### src/rtl/lfsr_rng_scheduler.sv
// Shares one external LFSR among N_REQ requesters. It runs the seed and warm-up sequence,
// then hands out one random word per cycle using round-robin arbitration.
module lfsr_rng_scheduler #(
  parameter int unsigned     SIZE         = 8,
  parameter int unsigned     N_REQ        = 4,
  parameter int unsigned     WARMUP       = 4,
  parameter logic [SIZE-1:0] DEFAULT_TAP  = 8'h1D,
  parameter logic [SIZE-1:0] DEFAULT_SEED = 8'h01
) (
  input  logic             clk,
  input  logic             rst,
  input  logic             cfg_load,
  input  logic [SIZE-1:0]  cfg_tap,
  input  logic [SIZE-1:0]  cfg_seed,
  output logic             cfg_ready,
  output logic             lfsr_rst,
  output logic [SIZE-1:0]  lfsr_tap,
  output logic [SIZE-1:0]  lfsr_seed,
  input  logic [SIZE-1:0]  lfsr_value,
  input  logic [N_REQ-1:0] req,
  output logic [N_REQ-1:0] gnt,
  output logic [SIZE-1:0]  rnd_data,
  output logic             rnd_valid
);

  // state     | meaning
  // ST_SEED   | LFSR held in sync reset for one cycle, loading lfsr_seed
  // ST_WARM   | LFSR free-running, outputs discarded for WARMUP cycles
  // ST_RUN    | generator usable, grants issued round-robin
  localparam logic [1:0] ST_SEED = 2'd0;
  localparam logic [1:0] ST_WARM = 2'd1;
  localparam logic [1:0] ST_RUN  = 2'd2;

  localparam int unsigned PW = (N_REQ > 1) ? $clog2(N_REQ) : 1;
  localparam int unsigned CW = (WARMUP > 0) ? $clog2(WARMUP + 1) : 1;
  localparam logic [CW-1:0] WARM_LAST = CW'((WARMUP > 0) ? WARMUP - 1 : 0);
  localparam logic [PW-1:0] PTR_LAST  = PW'(N_REQ - 1);

  logic [1:0]    state;
  logic [CW-1:0] warm_cnt;
  logic [PW-1:0] ptr;
  logic [PW-1:0] win;
  logic [PW-1:0] idx;
  logic [PW-1:0] ptr_next;
  logic          hit;

  assign lfsr_rst  = (state == ST_SEED);
  assign cfg_ready = (state == ST_RUN);

  // The search starts at ptr and wraps around, so the most recent winner has the lowest priority.
  always_comb begin
    hit = 1'b0;
    win = '0;
    idx = '0;
    for (int i = 0; i < int'(N_REQ); i++) begin
      idx = PW'((int'(ptr) + i) % int'(N_REQ));
      if (!hit && req[idx]) begin
        hit = 1'b1;
        win = idx;
      end
    end
  end

  assign ptr_next = (win == PTR_LAST) ? '0 : win + PW'(1);

  always_ff @(posedge clk or posedge rst) begin
    if (rst) begin
      state     <= ST_SEED;
      warm_cnt  <= '0;
      lfsr_tap  <= DEFAULT_TAP;
      lfsr_seed <= DEFAULT_SEED;
    end else if (cfg_load) begin
      lfsr_tap  <= cfg_tap;
      lfsr_seed <= cfg_seed;
      state     <= ST_SEED;
      warm_cnt  <= '0;
    end else begin
      case (state)
        ST_SEED: begin
          warm_cnt <= '0;
          state    <= (WARMUP == 0) ? ST_RUN : ST_WARM;
        end
        ST_WARM: begin
          warm_cnt <= warm_cnt + CW'(1);
          if (warm_cnt == WARM_LAST) state <= ST_RUN;
        end
        ST_RUN:  state <= ST_RUN;
        default: state <= ST_SEED;
      endcase
    end
  end

  // A cfg_load cancels the grant for that cycle. The pointer is kept across reseeds.
  always_ff @(posedge clk or posedge rst) begin
    if (rst) begin
      gnt       <= '0;
      rnd_valid <= 1'b0;
      rnd_data  <= '0;
      ptr       <= '0;
    end else if (state == ST_RUN && hit && !cfg_load) begin
      gnt       <= N_REQ'(1) << win;
      rnd_valid <= 1'b1;
      rnd_data  <= lfsr_value;
      ptr       <= ptr_next;
    end else begin
      gnt       <= '0;
      rnd_valid <= 1'b0;
    end
  end

endmodule

### config.mk
export PLATFORM = ihp-sg13g2
export DESIGN_NAME = lfsr_rng_scheduler
export DESIGN_NICKNAME = d
export VERILOG_FILES = /design/src/rtl/lfsr_rng_scheduler.sv
export SDC_FILE = /design/constraint.sdc
export NUM_CORES = 1
export LEC_CHECK = 0
export BUFFER_PORTS_ARGS = -buffer_cell sg13g2_buf_2
export CAP_MARGIN = 20
export CORE_MARGIN = 20
export CORE_UTILIZATION = 30
export CTS_CLUSTER_SIZE = 8
export DETAILED_ROUTE_END_ITERATION = 8
export GPL_TIMING_DRIVEN = 0
export PLACE_DENSITY = 0.61
export SLEW_MARGIN = 20
export SYNTH_ARGS = -nofsm -noshare
export SYNTH_HDL_FRONTEND = slang
export SYNTH_SLANG_ARGS = --single-unit
### constraint.sdc
create_clock -name clk -period 1.1 [get_ports clk]
set_input_delay 0.165 -clock clk [delete_from_list [all_inputs] [get_ports clk]]
set_output_delay 0.165 -clock clk [all_outputs]
set_load 0.01 [all_outputs]
==> qor.txt, run 1 <==
status - finished clean
setup TNS - 0 ns
share of cells above drive strength 1 - 40.3%
hpwl dp - 4640 µm
largest net degree at the start of global routing - 9
Mapped Cells - 124
area of the core - 0.00867 mm²
Netlist Area Pre-Place - 0.00275 mm²
Final min period - 1.01 ns
max-fanout violation count - 0
routed length on Metal3 - 2560 µm
Clock transition at path regs - 0.04 ns
RSZ-0062 raised after global routing - no
pwr dens - 776 mW/mm²
synthesized flop and latch total - 36
final wirelength - 5760 µm
Max-slew headroom - 90.1%
# port buffers - 60
CTS Buf Count - 9
required time worst endpoint - 0.94 ns
Initial Utilization - 31.7%
post-synthesis sequential area ratio - 64.1%
clk root buf - buf_4
row cnt - 24
WL/cell - 27.3 µm
n_diodes - 0
WL Metal4 - 17 µm
Layout Utilization - 41.2%
Critical Path AT - 0.85 ns
I/O pin count - 62
Final Hold Vio Count - 0
antenna violations before repair - 0
Worst setup EP type - output port
DR DRC count - 0
1st-iter DRT viols - 61
mux contribution to synthesized area - 12.6%
clk buf depth - 2
Avg Synthesized Cell Area - 22.2 µm²
slowest cell delay on critical path - 0.19 ns
GRT overflow - 0
Syn. warnings - 1
via-per-instance ratio - 5.27
Leakage - 339 nW
vias in the first global route - 1,264
post-synth cell types - 24
H-tree Lvls - 3
syn nets - 155
MaxCap Viol Count - 0
post-synthesis simple-gate area fraction - 10.2%
CTS Hold Bufs - 0
Layout Area Growth over Synthesis - 29.9%
compound-gate portion of the synthesized area - 7.05%
Final Slew Violations - 0
Final setup viols - 0
Antenna Nets Post-Route - 0
crit-path max FO - 8
die area - 0.0184 mm²
worst clock skew - 0.00260 ns
chip width - 136 µm
CTS tree - built
All-Layer GR Usage - 4.55%
Initial DRT Pass Iterations - 4
Worst-Skew Late Latency - 0.22 ns
HP Class - primary input to flop
crit start category - flop
CP cell instances - buf_8, buf_4, nand2b_2, buf_1, inv_1, buf_2
global-route wire length before repair - 8690 µm
nets@finish - 240
Slowest-stage cell, CP - dfrbpq_1
Slew @ Worst Pin - 0.248 ns
xor/xnor share of the synthesized area - 0.528%
Placer Congestion - 0.475
Die Y - 136 µm
max frequency - 989 MHz
crit share post-route - 91.9%
routed via count - 1,112
number of fill cells - 532
CTS Sinks - 36
wire length on Metal2 - 3180 µm
Taps Inserted - 0
main combinational cell family by area after synthesis - multiplexers
Peak VDD IR - 4.31 mV
Setup CP Type - flop to output port
final cells by class:
| cell class | count | area [µm²] | share of cell area [%] |
|---|---|---|---|
| plain buffers | 5 | 78.0 | 2.18 |
| multi-input cells | 70 | 835 | 23.4 |
| inverters | 13 | 74.4 | 2.08 |
| flip-flops and latches | 36 | 1760 | 49.3 |
| clock inverters | 4 | 21.8 | 0.609 |
| repair buffers | 74 | 671 | 18.8 |
| clock buffers | 9 | 131 | 3.65 |
synthesized netlist by cell type:
cell	instances	area, µm²
nor4_2	1	21.8
inv_1	11	59.9
a21oi_2	1	14.5
inv_2	2	14.5
dfrbpq_1	36	1760
buf_4	1	14.5
mux2_2	1	20.0
buf_1	1	7.26
o21ai_1	3	27.2
nor2_1	11	79.8
nor2_2	2	21.8
nand2_1	3	21.8
xor2_1	1	14.5
nor3_2	1	16.3
nand2b_2	1	14.5
a21oi_1	12	109
and2_1	1	9.07
nand2b_1	5	45.4
nor3_1	4	36.3
buf_8	2	47.2
and3_1	1	12.7
buf_2	1	9.07
a22oi_1	4	43.4
mux2_1	18	327
path summary, 6_finish.rpt:
| path | endpoint | slack (ns) | start | cells after the start |
|---|---|---|---|---|
| worst max-delay path | cfg_ready | 0.09 | state[1] | 6 |
| worst max register to register | gnt[3] | 0.10 | state[1] | 8 |
| min in group asynchronous | lfsr_tap[6] | 0.28 | rst | 3 |
| worst min register to register | lfsr_tap[0] | 0.30 | lfsr_tap[0] | 2 |
| max in group asynchronous | rnd_data[7] | 0.24 | rst | 5 |
| worst min-delay path | lfsr_tap[2] | 0.08 | cfg_tap[2] | 2 |
sequential cells by signal, summed over array words and instances (netlist names):
signal     flops
lfsr_seed      8
lfsr_tap       8
rnd_data       8
gnt            4
warm_cnt       3
ptr            2
state          2
rnd_valid      1
cells in the final DEF (no fill, tap or decap), types with 3 or more instances in the layout:
cell,Yosys,layout
a21oi_1,12,12
a22oi_1,4,4
buf_1,1,12
buf_2,1,62
buf_4,1,11
buf_8,2,3
dfrbpq_1,36,36
inv_1,11,15
mux2_1,18,18
nand2_1,3,3
nand2b_1,5,5
nor2_1,11,11
nor3_1,4,4
o21ai_1,3,3
cell families after synthesis:
kind of cell	count (synthesis)
xor gates and xnor gates	1
DFF	36
muxes	19
AOI/OAI and AO/OA	20
and+or+nand+nor	30
buffers and inverters	18
per-stage QoR:
stage	hold WS (ns)	setup WS, ns	instances	cell area [µm²]	power, mW
floorplan	0.242	0.102	124	2750	2.04
global placement	0.285	-0.220	184	3290	2.17
detailed placement	0.291	-0.263	195	3370	2.18
CTS	0.0683	0.00190	210	3550	2.80
global route	0.0577	0.0144	211	3570	2.88
finish	0.0775	0.0888	211	3570	2.77
worst max-delay path: cells and delay by family (launching register included):
family                 cells  cell delay, ns
and+or+nand+nor            1            0.06
buffers and inverters      5            0.38
DFF                        1            0.19
timing repair:
item | in CTS | in global routing
pin swaps | 1 | 1
endpoints found under the setup margin | 10 | 10
endpoints found under the hold margin | 0 | 0
setup buffers | 2 | 1
resized for setup | 3 | 3
routing by layer:
metal	part of all wire, %	track usage (%)
Metal2	55	11.4
Metal3	44	7.25
Metal4	0.30	0
Metal5	0	0
where the power goes:
part	total [mW]	switching [mW]	internal [mW]
combinational	0.267	0.128	0.139
sequential	1.89	0.0348	1.86
clock	0.613	0.302	0.310
Power figures use the tool's default switching activity.
==> run 2, diff against run 1 <==
CORE_UTILIZATION = 32   (was 30)
PLACE_DENSITY = 0.64   (was 0.61)
==> run 2 against run 1 <==
Against the previous run: setup slack got worse by 0.028 ns; sequential share of layout area up 0.15 points; critical path depth increased by 1.
==> qor.txt, run 2 (synthesis gave the netlist of run 1 again) <==
hpwl dp - 4500 µm
1st-iter DRT viols - 31
crit start category - flop
clk root buf - buf_4
antenna violations before repair - 0
share of cells above drive strength 1 - 39.8%
largest net degree at the start of global routing - 9
CTS Sinks - 36
routed length on Metal3 - 2700 µm
Critical Path AT - 1.15 ns
Slew @ Worst Pin - 0.252 ns
Taps Inserted - 0
Clock transition at path regs - 0.04 ns
H-tree Lvls - 3
crit share post-route - 94.4%
Leakage - 302 nW
WL/cell - 27.1 µm
Slowest-stage cell, CP - dfrbpq_1
n_diodes - 0
required time worst endpoint - 1.21 ns
Layout Area Growth over Synthesis - 29.6%
# port buffers - 60
Initial Utilization - 34.3%
setup TNS - 0 ns
HP Class - primary input to flop
wire length on Metal2 - 2990 µm
slowest cell delay on critical path - 0.19 ns
row cnt - 23
Setup CP Type - flop to flop
CP cell instances - buf_8, buf_4, nand2b_2, nor3_2, buf_8, buf_4, mux2_1
Max-slew headroom - 89.9%
Final Slew Violations - 0
r2r setup slk - 0.06 ns
Placer Congestion - 0.542
All-Layer GR Usage - 4.70%
Design Area, Final - 0.00356 mm²
Final min period - 1.04 ns
crit-path max FO - 8
MaxCap Viol Count - 0
CTS Hold Bufs - 0
status - finished clean
chip width - 133 µm
routed via count - 1,146
most common cell after layout, fill and taps aside - buf_2
area of the core - 0.00801 mm²
Die Y - 133 µm
Antenna Nets Post-Route - 0
pwr dens - 778 mW/mm²
CTS tree - built
global-route wire length before repair - 8670 µm
Final Power - 2.77 mW
CTS Buf Count - 9
most frequent cells in the layout - buf_2, dfrbpq_1, mux2_1
Placed Area - 0.00337 mm²
Regs by FF count - lfsr_seed x8, lfsr_tap x8, rnd_data x8
RSZ-0062 raised after global routing - no
nets@finish - 240
Worst-Skew Late Latency - 0.23 ns
Initial DRT Pass Iterations - 4
worst clock skew - 0.00336 ns
die area - 0.0176 mm²
Peak VDD IR - 4.52 mV
final wirelength - 5730 µm
max frequency - 963 MHz
GRT overflow - 0
Worst setup EP type - flop
Final Hold Vio Count - 0
vias in the first global route - 1,295
Final setup viols - 0
clk buf depth - 2
max-fanout violation count - 0
I/O pin count - 62
WL Metal4 - 39 µm
DR DRC count - 0
via-per-instance ratio - 5.43
==> run 2: changes by cell type in the layout (fill, tap and decap cells not counted) <==
cell / delta
buf_4: +1
buf_1: +1
buf_8: -1
buf_2: -1
==> run 2: area by class of cell <==
cell class                      count  area [µm²]
Buffer                              5        78.0
Clock inverter                      4        21.8
Inverter                           13        74.4
Multi-Input combinational cell     70         835
Fill cell                         481        4450
Sequential cell                    36        1760
Clock buffer                        9         131
Timing Repair Buffer               74         660
==> run 2: final timing paths <==
kind | start | end | depth (start not counted)
min in group asynchronous | rst | lfsr_tap[6] | 3
worst max-delay path | state[1] | rnd_data[1] | 7
worst max register to register | state[1] | rnd_data[1] | 7
worst min-delay path | cfg_tap[3] | lfsr_tap[3] | 2
worst min register to register | lfsr_tap[2] | lfsr_tap[2] | 2
max in group asynchronous | rst | lfsr_seed[1] | 5
==> run 2: metrics by stage <==
stage | std cells | hold slack [ns] | setup WS, ns | utilization, %
floorplan | 124 | 0.242 | 0.102 | -
global placement | 184 | 0.285 | -0.224 | 41.1
detailed placement | 195 | 0.290 | -0.232 | 42.1
CTS | 211 | 0.0642 | 0.000477 | 44.4
global route | 211 | 0.0502 | 0.000504 | 44.5
finish | 211 | 0.0741 | 0.0612 | 44.5
==> run 2: critical path: cells and delay by family (launching register included) <==
family / cells / cell delay [ns]
buffers and inverters: 4 / 0.38
DFF: 1 / 0.19
muxes: 1 / 0.17
and+or+nand+nor: 2 / 0.19
==> run 2: timing repair <==
item,4_1_cts,5_1_grt
setup endpoints to repair,8,10
pin swaps,1,1
gates resized for setup,3,1
setup buffers,3,0
==> run 2: where the power goes <==
part,switching [mW],internal (mW)
Clock,0.305,0.310
Combinational,0.128,0.139
Sequential,0.0341,1.86
==> run 2: layer usage <==
layer / part of all wire [%] / vias to the layer above / global-route usage, %
Metal4: 0.68 / 0 / 0
Metal1: - / 615 / -
Metal3: 47 / 8 / 8.00
Metal2: 52 / 523 / 11.2
Metal5: 0 / - / 0
==> run 3, diff against run 2 <==
PLACE_DENSITY = not set   (was 0.64)
clock period = 0.9 ns   (was 1.1 ns; I/O delays follow)
==> run 3 against run 2 <==
Against the previous run: sequential share of layout area shrank 0.86 points; cell count grew 2.4%; sequential power grew 23%; die area is the same; non-clock buffer count grew 5; design area grew 2.1%; sequential cell count is the same; routed wire length shrank 0.72%; setup slack lost 0.052 ns; largest cell class unchanged; largest power group unchanged.
==> qor.txt, run 3 (synthesis gave the netlist of run 1 again) <==
status - finished clean
vias in the first global route - 1,269
I/O pin count - 62
hold endpoint - lfsr_tap[3]
max-fanout violation count - 0
area of the multi-input gates - 846 µm²
final instance count without filler cells - 216
area of the core - 0.00801 mm²
Layout Area Growth over Synthesis - 32.3%
Final Hold Vio Count - 0
slowest cell delay on critical path - 0.19 ns
H-tree Lvls - 3
n_diodes - 0
largest net degree at the start of global routing - 9
CP cell instances - nand2b_2, nor3_2, buf_2, inv_4, nor2_2, and2_1
Setup CP Type - flop to flop
R2R cell count - 6
HP Start - cfg_tap[3]
Die Y - 133 µm
WL/cell - 26.3 µm
via-per-instance ratio - 5.30
Leakage - 293 nW
final wirelength - 5690 µm
Top Metal Used - Metal4
Design Area, Final - 0.00364 mm²
number of fill cells - 492
setup TNS - 0 ns
Taps Inserted - 0
CTS Buf Count - 9
Slew @ Worst Pin - 0.227 ns
clk root buf - buf_4
Final Slew Violations - 0
RSZ-0062 raised after global routing - yes
Slowest-stage cell, CP - dfrbpq_2
Hold Crit Depth - 2
antenna violations before repair - 0
global-route wire length before repair - 8420 µm
crit-path max FO - 5
Critical Path AT - 1.00 ns
CTS Hold Bufs - 0
crit start category - flop
Initial Utilization - 34.3%
Worst-Skew Late Latency - 0.22 ns
die area - 0.0176 mm²
Initial DRT Pass Iterations - 4
HP Class - primary input to flop
Placer Congestion - 0.530
clk buf depth - 2
most common cell after layout, fill and taps aside - buf_2
Max-slew headroom - 91.0%
worst clock skew - 0.00259 ns
hpwl dp - 4380 µm
Clock transition at path regs - 0.04 ns
Register Area - 0.00177 mm²
routed via count - 1,144
Final setup viols - 0
MaxCap Viol Count - 0
nets@finish - 245
chip width - 133 µm
CTS Sinks - 36
crit share post-route - 99.0%
All-Layer GR Usage - 4.60%
1st-iter DRT viols - 28
Regs by FF count - lfsr_seed x8, lfsr_tap x8, rnd_data x8
DR DRC count - 0
Worst setup EP type - flop
Placed Area - 0.00338 mm²
Antenna Nets Post-Route - 0
routed length on Metal3 - 2300 µm
row cnt - 23
# port buffers - 60
CTS tree - built
wire length on Metal2 - 3370 µm
Placed Cells incl. Taps - 195
max frequency - 1120 MHz
most frequent cells in the layout - buf_2, dfrbpq_1, mux2_1
share of cells above drive strength 1 - 43.1%
pwr dens - 934 mW/mm²
FF-to-FF Start - state[0]
r2r endpoint - gnt[3]
Critical Path Start - state[0]
Layout Utilization - 45.4%
Final min period - 0.891 ns
Hold Slack - 0.0405 ns
GRT overflow - 0
required time worst endpoint - 1.01 ns
r2r setup slk - 0.009 ns
Peak VDD IR - 10.6 mV
WL Metal4 - 23 µm
run 3: repair_timing:
| item | CTS | global route |
|---|---|---|
| setup buffers | 5 | 5 |
| resized for setup | 13 | 4 |
| endpoints found under the hold margin | 0 | 0 |
| gates cloned | 0 | 0 |
| setup endpoints to repair | 16 | 18 |
| pin swaps | 3 | 4 |
run 3: worst max-delay path, delay by kind of cell, from the launching register on:
kind | cells | cell delay (ns)
and+or+nand+nor | 4 | 0.40
DFF | 1 | 0.19
buffers and inverters | 2 | 0.18
run 3: power breakdown:
group	total (mW)	internal, mW	switching, mW
clock network	0.743	0.379	0.364
registers	2.32	2.27	0.0418
logic	0.341	0.180	0.161
total	3.40	2.83	0.566
run 3: per-layer routing:
| layer | vias to the layer above | GRT usage [%] |
|---|---|---|
| Metal1 | 625 | - |
| Metal4 | 0 | 0 |
| Metal3 | 6 | 7.10 |
| Metal2 | 513 | 11.9 |
| Metal5 | - | 0 |
run 3: stage by stage:
stage	worst slack, ns	total power [mW]
6_report	0.00929	3.40
5_1_grt	-0.0641	3.52
4_1_cts	-0.0392	3.42
3_5_place_dp	-0.445	2.66
3_3_place_gp	-0.0519	2.65
2_1_floorplan	0.0545	2.49
run 3: worst max-delay path by stage:
stage | end | slack (ns) | cells after the start
2_1_floorplan | rnd_data[1] | 0.05 | 5
3_3_place_gp | rnd_data[5] | -0.05 | 4
3_5_place_dp | rnd_data[3] | -0.45 | 7
4_1_cts | rnd_data[5] | -0.04 | 6
5_1_grt | gnt[3] | -0.06 | 6
6_report | gnt[3] | 0.009 | 6
run 3: final cells by class:
class	instances	area share (%)
plain buffers	4	1.50
clock buffers	9	3.59
clock inverters	4	0.599
inverters	13	2.19
multi-input cells	70	23.2
flip-flops and latches	36	48.6
repair buffers	80	20.2
